<file path="src/rtl/bcd_seri_toplayici_if.sv">
// Operand/result bundle for the digit-serial BCD adder/subtractor.
// The master side supplies operands and start; the slave side returns status and result.
interface bcd_seri_toplayici_if #(
  parameter int unsigned DIGITS = 4
);
  localparam int unsigned W = 4 * DIGITS;

  logic         start;
  logic         mode;
  logic         c_in;
  logic [W-1:0] a;
  logic [W-1:0] b;
  logic         busy;
  logic         done;
  logic [W-1:0] sum;
  logic         c_out;
  logic         invalid;

  modport master (
    output start, mode, c_in, a, b,
    input  busy, done, sum, c_out, invalid
  );

  modport slave (
    input  start, mode, c_in, a, b,
    output busy, done, sum, c_out, invalid
  );
endinterface

</file>
<file path="src/rtl/bcd_seri_toplayici.sv">
// Digit-serial packed-BCD adder/subtractor: one digit per clock, LSD first.
// Subtraction is A + 9's complement(B) + 1, so a borrow shows up as c_out = 0.
module bcd_seri_toplayici #(
  parameter int unsigned DIGITS = 4
) (
  input logic                  clk,
  input logic                  rst,
  bcd_seri_toplayici_if.slave  bus
);
  localparam int unsigned W     = 4 * DIGITS;
  localparam int unsigned IDX_W = (DIGITS > 1) ? $clog2(DIGITS) : 1;

  typedef enum logic {IDLE, CALC} state_t;

  state_t           state_q, state_d;
  logic [IDX_W-1:0] idx_q, idx_d;
  logic             carry_q, carry_d;
  logic [W-1:0]     a_q, a_d;
  logic [W-1:0]     b_q, b_d;
  logic             mode_q, mode_d;
  logic             busy_q, busy_d;
  logic             done_q, done_d;
  logic [W-1:0]     sum_q, sum_d;
  logic             c_out_q, c_out_d;
  logic             invalid_q, invalid_d;

  logic             bad_c;
  logic [3:0]       dig_a_c, dig_b_c, bd_c, dig_s_c;
  logic [4:0]       t_c;
  logic             carry_n_c;
  logic             last_c;

  // Any operand digit above 9 rejects the whole request.
  always_comb begin
    bad_c = 1'b0;
    for (int i = 0; i < int'(DIGITS); i++) begin
      if (bus.a[4*i +: 4] > 4'd9 || bus.b[4*i +: 4] > 4'd9) bad_c = 1'b1;
    end
  end

  // Single-digit decimal adder on the current digit.
  always_comb begin
    dig_a_c = a_q[{idx_q, 2'b00} +: 4];
    dig_b_c = b_q[{idx_q, 2'b00} +: 4];
    bd_c    = mode_q ? (4'd9 - dig_b_c) : dig_b_c;
    t_c     = 5'(dig_a_c) + 5'(bd_c) + 5'(carry_q);
    if (t_c > 5'd9) begin
      dig_s_c   = 4'(t_c + 5'd6);
      carry_n_c = 1'b1;
    end else begin
      dig_s_c   = 4'(t_c);
      carry_n_c = 1'b0;
    end
    last_c = (idx_q == IDX_W'(DIGITS - 1));
  end

  always_comb begin
    state_d   = state_q;
    idx_d     = idx_q;
    carry_d   = carry_q;
    a_d       = a_q;
    b_d       = b_q;
    mode_d    = mode_q;
    busy_d    = busy_q;
    done_d    = 1'b0;
    sum_d     = sum_q;
    c_out_d   = c_out_q;
    invalid_d = invalid_q;

    case (state_q)
      IDLE: begin
        if (bus.start) begin
          if (bad_c) begin
            invalid_d = 1'b1;
            sum_d     = '0;
            c_out_d   = 1'b0;
            done_d    = 1'b1;
          end else begin
            a_d       = bus.a;
            b_d       = bus.b;
            mode_d    = bus.mode;
            carry_d   = bus.mode ? 1'b1 : bus.c_in;
            invalid_d = 1'b0;
            idx_d     = '0;
            busy_d    = 1'b1;
            state_d   = CALC;
          end
        end
      end
      CALC: begin
        sum_d[{idx_q, 2'b00} +: 4] = dig_s_c;
        carry_d                    = carry_n_c;
        if (last_c) begin
          c_out_d = carry_n_c;
          busy_d  = 1'b0;
          done_d  = 1'b1;
          state_d = IDLE;
        end else begin
          idx_d = idx_q + 1'b1;
        end
      end
      default: state_d = IDLE;
    endcase
  end

  always_ff @(posedge clk or posedge rst) begin
    if (rst) begin
      state_q   <= IDLE;
      idx_q     <= '0;
      carry_q   <= 1'b0;
      a_q       <= '0;
      b_q       <= '0;
      mode_q    <= 1'b0;
      busy_q    <= 1'b0;
      done_q    <= 1'b0;
      sum_q     <= '0;
      c_out_q   <= 1'b0;
      invalid_q <= 1'b0;
    end else begin
      state_q   <= state_d;
      idx_q     <= idx_d;
      carry_q   <= carry_d;
      a_q       <= a_d;
      b_q       <= b_d;
      mode_q    <= mode_d;
      busy_q    <= busy_d;
      done_q    <= done_d;
      sum_q     <= sum_d;
      c_out_q   <= c_out_d;
      invalid_q <= invalid_d;
    end
  end

  assign bus.busy    = busy_q;
  assign bus.done    = done_q;
  assign bus.sum     = sum_q;
  assign bus.c_out   = c_out_q;
  assign bus.invalid = invalid_q;
endmodule

</file>
<file path="src/flat_wrapper.sv">
// flat-port wrapper written by rule: the top's interface ports become plain ports
module bcd_seri_toplayici_flat 
#(
  parameter int unsigned DIGITS = 4
)
  (clk, rst, bus_start, bus_mode, bus_c_in, bus_a, bus_b, bus_busy, bus_done, bus_sum, bus_c_out, bus_invalid);
  bcd_seri_toplayici_if #(.DIGITS(DIGITS)) bus_i ();
  input logic clk;
  input logic rst;
  input wire logic [$bits(bus_i.start)-1:0] bus_start;
  input wire logic [$bits(bus_i.mode)-1:0] bus_mode;
  input wire logic [$bits(bus_i.c_in)-1:0] bus_c_in;
  input wire logic [$bits(bus_i.a)-1:0] bus_a;
  input wire logic [$bits(bus_i.b)-1:0] bus_b;
  output wire logic [$bits(bus_i.busy)-1:0] bus_busy;
  output wire logic [$bits(bus_i.done)-1:0] bus_done;
  output wire logic [$bits(bus_i.sum)-1:0] bus_sum;
  output wire logic [$bits(bus_i.c_out)-1:0] bus_c_out;
  output wire logic [$bits(bus_i.invalid)-1:0] bus_invalid;
  assign bus_i.start = bus_start;
  assign bus_i.mode = bus_mode;
  assign bus_i.c_in = bus_c_in;
  assign bus_i.a = bus_a;
  assign bus_i.b = bus_b;
  assign bus_busy = bus_i.busy;
  assign bus_done = bus_i.done;
  assign bus_sum = bus_i.sum;
  assign bus_c_out = bus_i.c_out;
  assign bus_invalid = bus_i.invalid;
  bcd_seri_toplayici #(.DIGITS(DIGITS)) u_core (.clk(clk), .rst(rst), .bus(bus_i));
endmodule
</file>
<file path="config.mk">
export PLATFORM = ihp-sg13g2
export DESIGN_NAME = bcd_seri_toplayici_flat
export DESIGN_NICKNAME = d
export VERILOG_FILES = /design/src/rtl/bcd_seri_toplayici_if.sv /design/src/rtl/bcd_seri_toplayici.sv /design/src/flat_wrapper.sv
export SDC_FILE = /design/constraint.sdc
export NUM_CORES = 1
export LEC_CHECK = 0
export ABC_AREA = 1
export BUFFER_PORTS_ARGS = -buffer_cell sg13g2_buf_2
export CORE_ASPECT_RATIO = 1.75
export CORE_MARGIN = 24
export CORE_UTILIZATION = 56
export CTS_CLUSTER_DIAMETER = 80
export DETAILED_ROUTE_END_ITERATION = 7
export PLACE_DENSITY = 0.82
export SYNTH_ARGS = -nofsm -noshare
export SYNTH_HDL_FRONTEND = slang
export SYNTH_SLANG_ARGS = --single-unit
</file>
<file path="constraint.sdc">
create_clock -name clk -period 1.86 [get_ports clk]
set_input_delay 0 -clock clk [delete_from_list [all_inputs] [get_ports clk]]
set_output_delay 0 -clock clk [all_outputs]
set_load 0.01 [all_outputs]
</file>
Word-level counts from Yosys, hierarchy flattened
Cells that the tools add are included.
{"block": "totals", "ff_bits": 57, "output_inout_bits": 20, "elab_cells": 84}
{"block": "op_classes", "add_sub_neg": 6, "magnitude_cmp": 9, "n_eq_ne": 6, "shifts": 4, "n_mux": 35, "bitwise": 2, "reduce_logical": 11}
{"op": "4-bit > comparator, second input constant", "count": 8}
{"op": "16-bit 2-to-1 mux", "count": 2}
{"op": "16-bit one-hot mux with 2 select lines", "count": 1}
{"op": "16-bit by 5-bit variable part select with 4-bit output", "count": 2}
{"op": "1-bit 2-to-1 mux", "count": 20}
{"op": "16-bit bitwise mux", "count": 1}
{"op": "4-bit by 6-bit variable shift with 16-bit output, first input constant", "count": 1}
{"op": "4-bit by 6-bit variable part select with 16-bit output", "count": 1}
{"op": "3-bit AND reduction", "count": 4}
{"op": "1-bit one-hot mux with 2 select lines", "count": 5}
{"op": "4-bit 2-to-1 mux", "count": 2}
{"op": "2-bit inequality test, second input constant", "count": 4}
{"op": "2-bit 2-to-1 mux", "count": 3}
{"op": "4-bit negator with 6-bit output", "count": 1}
{"op": "2-bit AND reduction", "count": 3}
{"op": "4-bit by 4-bit adder with 5-bit output", "count": 1}
{"op": "5-bit by 1-bit adder with 5-bit output", "count": 1}
{"op": "5-bit by 4-bit > comparator with 1-bit output, second input constant", "count": 1}
{"op": "4-bit by 3-bit adder with 4-bit output, second input constant", "count": 1}
{"op": "1-bit logical OR", "count": 4}
{"op": "2-bit one-hot mux with 2 select lines", "count": 1}
{"op": "4-bit subtractor, first input constant", "count": 1}
{"op": "2-bit by 1-bit adder with 2-bit output, second input constant", "count": 1}
{"op": "2-bit equality test, second input constant", "count": 1}
{"op": "other kinds (2)", "count": 3}

Depth between registers and ports, before layout
Gate-level depths: netlist of the first run.
{"block": "logic_depth", "depth_word": 10, "ltp_mapped": 21}

Least setup slack after synthesis of the first run
Ideal clock, no wire load.
{"block": "synth_timing", "path_kind": "reg2reg", "startpoint": "reg u_core.idx_q[1]", "endpoint": "reg u_core.sum_q[13], in the netlist u_core.bus.sum[13]", "setup_time_ps": 128, "t_arrival_ps": 1441, "t_required_ps": 1732, "setup_slack_ps": 291, "path_stages_with_launch": 17, "path_buffers": 1, "path_cell_list": "dfrbpq_1 > buf_16 > inv_8 > nand2_2 > inv_4 > a22oi_1 > nand2b_2 > nand2_1 > xnor2_1 > xor2_1 > xnor2_1 > nand2b_1 > nand2_2 > nand2_2 > xnor2_1 > nand2_1 > o21ai_1"}
{"block": "synth_via", "elab_chain_cells": 10, "elab_cells_between_ends": 14, "cone_classes": "add/sub (5); order compare (1); shift (4); mux (4)"}
{"element": "start: declaration", "line": "bcd_seri_toplayici.sv:16", "source": "logic [IDX_W-1:0] idx_q, idx_d;"}
{"element": "start signal: assignment", "line": "bcd_seri_toplayici.sv:121", "source": "idx_q <= idx_d;"}
{"element": "16-bit by 5-bit variable part select with 4-bit output", "line": "bcd_seri_toplayici.sv:44", "source": "dig_b_c = b_q[{idx_q, 2'b00} +: 4];"}
{"element": "4-bit subtractor", "line": "bcd_seri_toplayici.sv:45", "source": "bd_c = mode_q ? (4'd9 - dig_b_c) : dig_b_c;"}
{"element": "4-bit 2-to-1 mux", "line": "bcd_seri_toplayici.sv:45"}
{"element": "4-bit by 4-bit adder with 5-bit output", "line": "bcd_seri_toplayici.sv:46", "source": "t_c = 5'(dig_a_c) + 5'(bd_c) + 5'(carry_q);"}
{"element": "5-bit by 1-bit adder with 5-bit output", "line": "bcd_seri_toplayici.sv:46"}
{"element": "4-bit by 3-bit adder with 4-bit output / 5-bit by 4-bit > comparator with 1-bit output (equally long branches)", "line": "bcd_seri_toplayici.sv:48, bcd_seri_toplayici.sv:47"}
{"element": "4-bit 2-to-1 mux", "line": "bcd_seri_toplayici.sv:47", "source": "if (t_c > 5'd9) begin"}
{"element": "4-bit by 6-bit variable part select with 16-bit output", "line": "bcd_seri_toplayici.sv:91", "source": "sum_d[{idx_q, 2'b00} +: 4] = dig_s_c;"}
{"element": "16-bit bitwise mux (*)", "line": "bcd_seri_toplayici.sv:91"}
{"element": "16-bit one-hot mux with 2 select lines (*)", "line": "bcd_seri_toplayici.sv:70", "source": "case (state_q)"}
{"element": "end signal: assignment", "line": "bcd_seri_toplayici.sv:128", "source": "sum_q <= sum_d;"}
{"element": "end: declaration", "line": "bcd_seri_toplayici.sv:23", "source": "logic [W-1:0] sum_q, sum_d;"}
Mark *: on every way between the ends. The rest lies on a longest branch, timed or not.
A chain may end at the register's enable or synchronous reset.

Worst setup path after layout of the first run
{"block": "layout_timing", "startpoint": "reg u_core.idx_q[0]", "endpoint": "reg u_core.sum_q[13], in the netlist u_core.bus.sum[13]"}
The elaborated chain is that of the path after synthesis.

==> key figures, run 1 <==
Status
  – Status: finished, violations left
  – Failing checks: max-fanout violations

GRT
  – All-layer global routing usage: 7.476%
  – Number of global-route vias before repair: 2,450
  – Initial antenna violation count: 0
  – Largest net degree at the start of global routing: 17
  – Aggregate global routing overflow: 0
  – First-pass GRT wire length: 16,880 um

Timing
  – Setup repair after global routing missed its margin: yes
  – Final Slew Violations: 0
  – Fmax: 0.5411 GHz
  – Relative max-transition margin: 87.12%
  – Hold Worst Slack: 60.97 ps
  – Worst Clk Skew: 4.379 ps
  – Worst-Margin Slew: 323.0 ps
  – Final setup viols: 0
  – Min Tclk post-route: 1848 ps
  – Final cycle utilization of the critical path: 99.35%
  – Final setup TNS: 0 ps
  – Final Hold Viols: 0
  – Final Worst Setup Slack: 12.02 ps
  – Pins over their fanout limit: 1

Setup path
  – Path depth of the worst reg2reg path: 16
  – CP max stage delay: 260 ps
  – Reg2reg end: u_core.bus.sum[13]
  – WS Path Type: reg2reg
  – Reg2Reg Setup Slack: 10 ps
  – CP Launch Type: flip-flop
  – CP max stage cell: dfrbpq_2
  – Critical path required time: 2050 ps
  – Crit path buf inv count: 1
  – Worst Path Max Fanout: 8
  – Critical-path cell list: buf_8 > nor3_1 > nor2_1 > nand2_1 > nand2_1 > nand3_1 > a21oi_2 > nor2_1 > nor2b_1 > xnor2_1 > nand2b_2 > nand2_2 > nand2_2 > xnor2_1 > nand2_1 > o21ai_1
  – Arr. time, crit path: 2040 ps
  – Most common cell on crit path: nand2_1
  – Reg2reg start: u_core.idx_q[0]
  – Critical Path End Type: flip-flop
  – Family with the most delay on the worst path: simple AND/OR/NAND/NOR gates

Power and ir drop
  – Max VDD drop: 7.438 mV
  – Total power draw: 5.362 mW
  – Lkg Pwr: 175.8 nW
  – Cell Pwr Density: 775.6 nW/um^2

Final layout
  – Fillers: 332
  – # diodes: 0
  – Non-Filler Instances: 461
  – Area growth from synthesis to layout: 34.53%
  – Most frequent cells in the layout: buf_2 (56), dfrbpq_1 (55), nand2_1 (52), inv_1 (49), buf_1 (41)
  – Final Cell Area: 6913 um^2
  – Commonest non-fill, non-tap cell in the layout: buf_2
  – Share of cells above drive strength 1: 22.99%
  – Layout Nets: 493
  – Finished Core Util: 79.38%

Floorplanning
  – Die Y: 174.7 um
  – Die area: 21,040 um^2
  – Chip width: 120.4 um
  – Initial Util: 59.00%
  – N_taps: 0
  – Core Region: 8709 um^2
  – Std-Cell Rows: 32
  – IO Count: 57

Route
  – Routed via count: 2,638
  – Drc violations: 0
  – DR iter-0 viols: 187
  – Metal4 wire len: 875 um
  – Vias per std cell: 5.722
  – DRT Wirelength: 11,090 um
  – Post-route ant nets: 0
  – Metal3 routed wirelength: 3869 um
  – Routed WL per cell: 24.06 um
  – Metal2 wire length: 6345 um
  – DRT Pass-1 Iters: 4

CTS
  – Max clock buf depth: 2
  – CTS clk-pin slew, worst paths: 30 ps
  – Clock root cell: buf_4
  – Worst skew pair latency: 320 ps
  – TritonCTS clock tree: built
  – Clock sink count: 57
  – Num CTS Buffers: 17
  – Number of H-tree levels: 4

Synthesis
  – Synthesized cell area: 5138 um^2
  – Synthesis-stage register bit count: 57
  – Cell variety after synth: 30
  – Syn_area_per_cell: 16.47 um^2
  – Synthesized Nets: 349
  – Yosys warns: 1
  – Post-synthesis sequential area ratio: 54.34%
  – Post-Synthesis Cells: 312

Placement
  – Placed Area: 5670 um^2
  – Gp weighted congestion: 0.5152
  – Hpwl dp: 7903 um
  – Dpl ws: 18.48 ps
  – Buffers on Ports: 56
  – Dpl cells: 384

Job
  – Max-Cap Viols: 0

Min path
  – HP Class: in2async
worst reg2reg max path: cells and delay by family, from the launching register on:
family | cells | stage delay [ps]
AOI/OAI and AO/OA | 2 | 170
DFF | 1 | 260
and+or+nand+nor | 11 | 900
buffers and inverters | 1 | 110
xor gates and xnor gates | 2 | 270
layer usage:
metal | part of all wire, % | GRT usage, %
Metal2 | 57 | 21.47
Metal3 | 35 | 9.477
Metal4 | 7.9 | 0.1978
Metal5 | 0 | 0
cell usage after synthesis:
library cell / instances / area share, %
nor3_1: 4 / 0.71
or2_2: 1 / 0.21
or2_1: 1 / 0.18
mux2_1: 16 / 5.6
nand2_1: 57 / 8.1
nand2b_2: 1 / 0.28
nand3_1: 4 / 0.71
a22oi_1: 3 / 0.63
nand2b_1: 5 / 0.88
nor2b_1: 4 / 0.71
buf_8: 1 / 0.46
buf_16: 2 / 1.8
xor2_1: 4 / 1.1
a21o_1: 2 / 0.49
xnor2_1: 5 / 1.4
a21oi_1: 15 / 2.6
inv_1: 42 / 4.4
nor2_1: 28 / 4.0
buf_1: 6 / 0.85
a221oi_1: 4 / 1.1
nand4_1: 1 / 0.21
inv_4: 1 / 0.21
nor4_1: 1 / 0.21
inv_8: 1 / 0.35
dfrbpq_1: 57 / 54
nand2_2: 5 / 1.1
a21oi_2: 1 / 0.28
nor2_2: 1 / 0.21
o21ai_1: 37 / 6.5
inv_2: 2 / 0.28
how the worst max path moves through the flow:
stage / start / endpoint / slack (ps) / depth (start not counted)
2_1_floorplan: u_core.idx_q[1] / u_core.bus.sum[13] / 290 / 16
4_1_cts: u_core.idx_q[0] / u_core.bus.sum[15] / 6 / 13
5_1_grt: u_core.idx_q[1] / u_core.bus.sum[13] / -160 / 17
3_5_place_dp: u_core.idx_q[1] / u_core.bus.sum[11] / 20 / 15
3_3_place_gp: u_core.idx_q[1] / u_core.bus.sum[7] / 70 / 13
6_report: u_core.idx_q[0] / u_core.bus.sum[13] / 10 / 16
cell families after synthesis:
| group | Yosys count | synth area share, % |
|---|---|---|
| AOI/OAI and AO/OA | 62 | 11.72 |
| xor gates and xnor gates | 9 | 2.542 |
| buffers and inverters | 55 | 8.369 |
| DFF | 57 | 54.34 |
| muxes | 16 | 5.650 |
| and+or+nand+nor | 113 | 17.37 |
registers in the layout (all words and copies together) (netlist names):
signal,flops
u_core.bus.sum,16
u_core.bus.c_out,1
u_core.a_q,16
u_core.mode_q,1
u_core.carry_q,1
u_core.idx_q,2
u_core.state_q,1
u_core.b_q,16
u_core.bus.invalid,1
u_core.bus.busy,1
u_core.bus.done,1
what timing repair did:
item,CTS,global route
endpoints found under the hold margin,35,0
gates resized for setup,1,23
setup endpoints to repair,1,14
setup buffers,0,18
pin swaps,0,8
hold buffers,35,0
cell type report:
class                           instances  area [um^2]  area share [%]
Sequential cell                        57         2796           40.45
Inverter                               46        275.8           3.990
Timing Repair Buffer                  134         1424           20.60
Clock inverter                          7        38.10          0.5512
Multi-Input combinational cell        200         1987           28.74
Clock buffer                           17        391.9           5.669
power breakdown:
group	switching, mW	total [mW]	internal [mW]
Combinational	1.17	2.06	0.888
Clock	0.344	1.00	0.657
Sequential	0.163	2.30	2.14
Total	1.68	5.36	3.68
(Power assumes the default switching activity.)
==> run 2: changes to the inputs <==
- CORE_MARGIN: 24 -> 17
==> run 2 against run 1 <==
The run still ends with max-fanout violations unresolved. Setup slack better by 94 ps. Total power fell by 0.52%. Routed wire length down 7.6%. Die area shrank 19%. Critical endpoint is now u_core.bus.sum[5].
==> key figures, run 2 (synthesized netlist as in run 1, its figures left out) <==
Timing
  – Worst-Margin Slew: 331.7 ps (was 323.0 ps)
  – Pins over their fanout limit: 1 (unchanged)
  – Fmax: 0.5700 GHz (was 0.5411 GHz)
  – Min Tclk post-route: 1754 ps (was 1848 ps)
  – Final Hold Viols: 0 (unchanged)
  – Setup repair after global routing missed its margin: yes (unchanged)
  – Final cycle utilization of the critical path: 94.32% (was 99.35%)
  – Worst Clk Skew: 4.557 ps (was 4.379 ps)
  – Final Slew Violations: 0 (unchanged)
  – Final setup viols: 0 (unchanged)
  – Relative max-transition margin: 86.77% (was 87.12%)

Final layout
  – Area growth from synthesis to layout: 31.71% (was 34.53%)
  – Most frequent cells in the layout: buf_2 (57), dfrbpq_1 (55), nand2_1 (53), inv_1 (49), o21ai_1 (37) (was buf_2 (56), dfrbpq_1 (55), nand2_1 (52), inv_1 (49), buf_1 (41))
  – Layout Nets: 481 (was 493)
  – FF+latch area: 2796 um^2 (unchanged)
  – Multi-input combinational cell area: 1940 um^2 (was 1987 um^2)
  – Final Cell Area: 6768 um^2 (was 6913 um^2)
  – Share of cells above drive strength 1: 21.60% (was 22.99%)
  – Commonest non-fill, non-tap cell in the layout: buf_2 (unchanged)
  – Fillers: 381 (was 332)
  – # diodes: 0 (unchanged)

Placement
  – Gp weighted congestion: 0.5179 (was 0.5152)
  – Hpwl dp: 7593 um (was 7903 um)
  – Buffers on Ports: 56 (unchanged)
  – Placed Area: 5666 um^2 (was 5670 um^2)

CTS
  – Clock sink count: 57 (unchanged)
  – TritonCTS clock tree: built (unchanged)
  – CTS clk-pin slew, worst paths: 30 ps (about the same)
  – Worst skew pair latency: 330 ps (was 320 ps)
  – Max clock buf depth: 2 (unchanged)
  – Number of H-tree levels: 4 (unchanged)
  – Num CTS Buffers: 17 (unchanged)
  – Clock root cell: buf_4 (unchanged)

Power and ir drop
  – Lkg Pwr: 193.7 nW (was 175.8 nW)
  – Max VDD drop: 10.18 mV (was 7.438 mV)
  – Total power draw: 5.334 mW (was 5.362 mW)
  – Cell Pwr Density: 788.1 nW/um^2 (was 775.6 nW/um^2)

Route
  – Routed via count: 2,490 (was 2,638)
  – Metal3 routed wirelength: 3479 um (was 3869 um)
  – DR iter-0 viols: 138 (was 187)
  – DRT Wirelength: 10,250 um (was 11,090 um)
  – Post-route ant nets: 0 (unchanged)
  – Metal4 wire len: 1002 um (was 875 um)
  – Metal2 wire length: 5764 um (was 6345 um)
  – Routed WL per cell: 22.82 um (was 24.06 um)
  – DRT Pass-1 Iters: 4 (unchanged)
  – Drc violations: 0 (unchanged)
  – Vias per std cell: 5.546 (was 5.722)

Setup path
  – Arr. time, crit path: 1950 ps (was 2040 ps)
  – Worst Path Max Fanout: 8 (unchanged)
  – CP max stage cell: dfrbpq_2 (unchanged)
  – WS Path Type: reg2reg (unchanged)
  – Critical-path cell list: buf_8 > nor2_2 > a22oi_1 > nand2b_2 > nand2_2 > xnor2_1 > xor2_1 > nand2_2 > nand2_2 > nand2_1 > nand2_2 > nand2_2 > nand2_2 > xnor2_1 > nand2_1 > o21ai_1 (was buf_8 > nor3_1 > nor2_1 > nand2_1 > nand2_1 > nand3_1 > a21oi_2 > nor2_1 > nor2b_1 > xnor2_1 > nand2b_2 > nand2_2 > nand2_2 > xnor2_1 > nand2_1 > o21ai_1)
  – CP max stage delay: 200 ps (was 260 ps)
  – Critical path required time: 2060 ps (was 2050 ps)
  – CP Launch Type: flip-flop (unchanged)
  – Critical Path End Type: flip-flop (unchanged)
  – Most common cell on crit path: nand2_2 (was nand2_1)

GRT
  – All-layer global routing usage: 8.940% (was 7.476%)
  – Number of global-route vias before repair: 2,463 (was 2,450)
  – Largest net degree at the start of global routing: 17 (unchanged)
  – Initial antenna violation count: 0 (unchanged)
  – Aggregate global routing overflow: 0 (unchanged)
  – First-pass GRT wire length: 16,230 um (was 16,880 um)

Floorplanning
  – Chip width: 106.4 um (was 120.4 um)
  – Initial Util: 57.21% (was 59.00%)
  – Std-Cell Rows: 33 (was 32)
  – Die area: 17,100 um^2 (was 21,040 um^2)
  – IO Count: 57 (unchanged)
  – Die Y: 160.7 um (was 174.7 um)
  – N_taps: 0 (unchanged)
  – Core Region: 8981 um^2 (was 8709 um^2)

Job
  – Max-Cap Viols: 0 (unchanged)

Status
  – Failing checks: max-fanout violations (unchanged)
  – Status: finished, violations left (unchanged)

Min path
  – HP Class: in2async (unchanged)
==> run 2: per-layer routing <==
metal,global-route usage (%),share of wire [%]
Metal5,0,0
Metal4,0.7844,9.8
Metal3,11.07,34
Metal2,25.40,56
==> run 2: report_power, final <==
| group | total (mW) | internal [mW] | switching [mW] |
|---|---|---|---|
| Combinational | 2.04 | 0.895 | 1.15 |
| Sequential | 2.29 | 2.14 | 0.148 |
| Clock | 1.01 | 0.657 | 0.349 |
| Total | 5.33 | 3.69 | 1.64 |
==> run 2: critical path, delay by kind of cell (launching register included) <==
| family | cells | cell delay [ps] |
|---|---|---|
| AND/OR/NAND/NOR | 10 | 720 |
| AO/OA/AOI/OAI | 2 | 170 |
| buffers and inverters | 1 | 90 |
| flip-flops | 1 | 200 |
| XOR/XNOR | 3 | 440 |
==> run 2: final cells by class <==
| class | count | area share, % |
|---|---|---|
| clock buffer | 17 | 5.791 |
| inverter | 46 | 4.021 |
| sequential | 57 | 41.31 |
| timing repair buffer | 122 | 19.65 |
| clock inverter | 7 | 0.5630 |
| multi-input combinational | 200 | 28.66 |
==> run 2: path summary, 6_finish.rpt <==
| path | depth (start not counted) | start | end | slack (ps) |
|---|---|---|---|---|
| max in group asynchronous | 4 | rst | u_core.b_q[12] | 1310 |
| max reg2reg | 16 | u_core.idx_q[0] | u_core.bus.sum[5] | 110 |
| min | 2 | rst | u_core.carry_q | 20 |
| min in group clk | 4 | bus_b[0] | u_core.b_q[0] | 220 |
| max | 16 | u_core.idx_q[0] | u_core.bus.sum[5] | 110 |
| min reg2reg | 2 | u_core.bus.sum[7] | u_core.bus.sum[7] | 290 |
==> run 2: metrics by stage <==
stage | worst slack, ps | setup TNS (ps) | hold WS [ps] | cells | util [%]
finish | 105.7 | 0 | 20.61 | 449 | 75.35
global placement | 82.88 | 0 | 186.3 | 381 | 63.09
floorplan | 291.4 | 0 | 114.1 | 312 | -
global route | -22.75 | -91.76 | 16.42 | 449 | 75.35
detailed placement | -19.55 | -19.55 | 189.0 | 381 | 63.09
CTS | 20.24 | 0 | 6.745 | 441 | 74.42
==> run 2: timing repair <==
| action | CTS | global route |
|---|---|---|
| hold buffers | 35 | 0 |
| setup buffers | 1 | 8 |
| endpoints found under the hold margin | 36 | 0 |
| pin swaps | 0 | 8 |
| endpoints found under the setup margin | 3 | 13 |
| resized for setup | 1 | 7 |
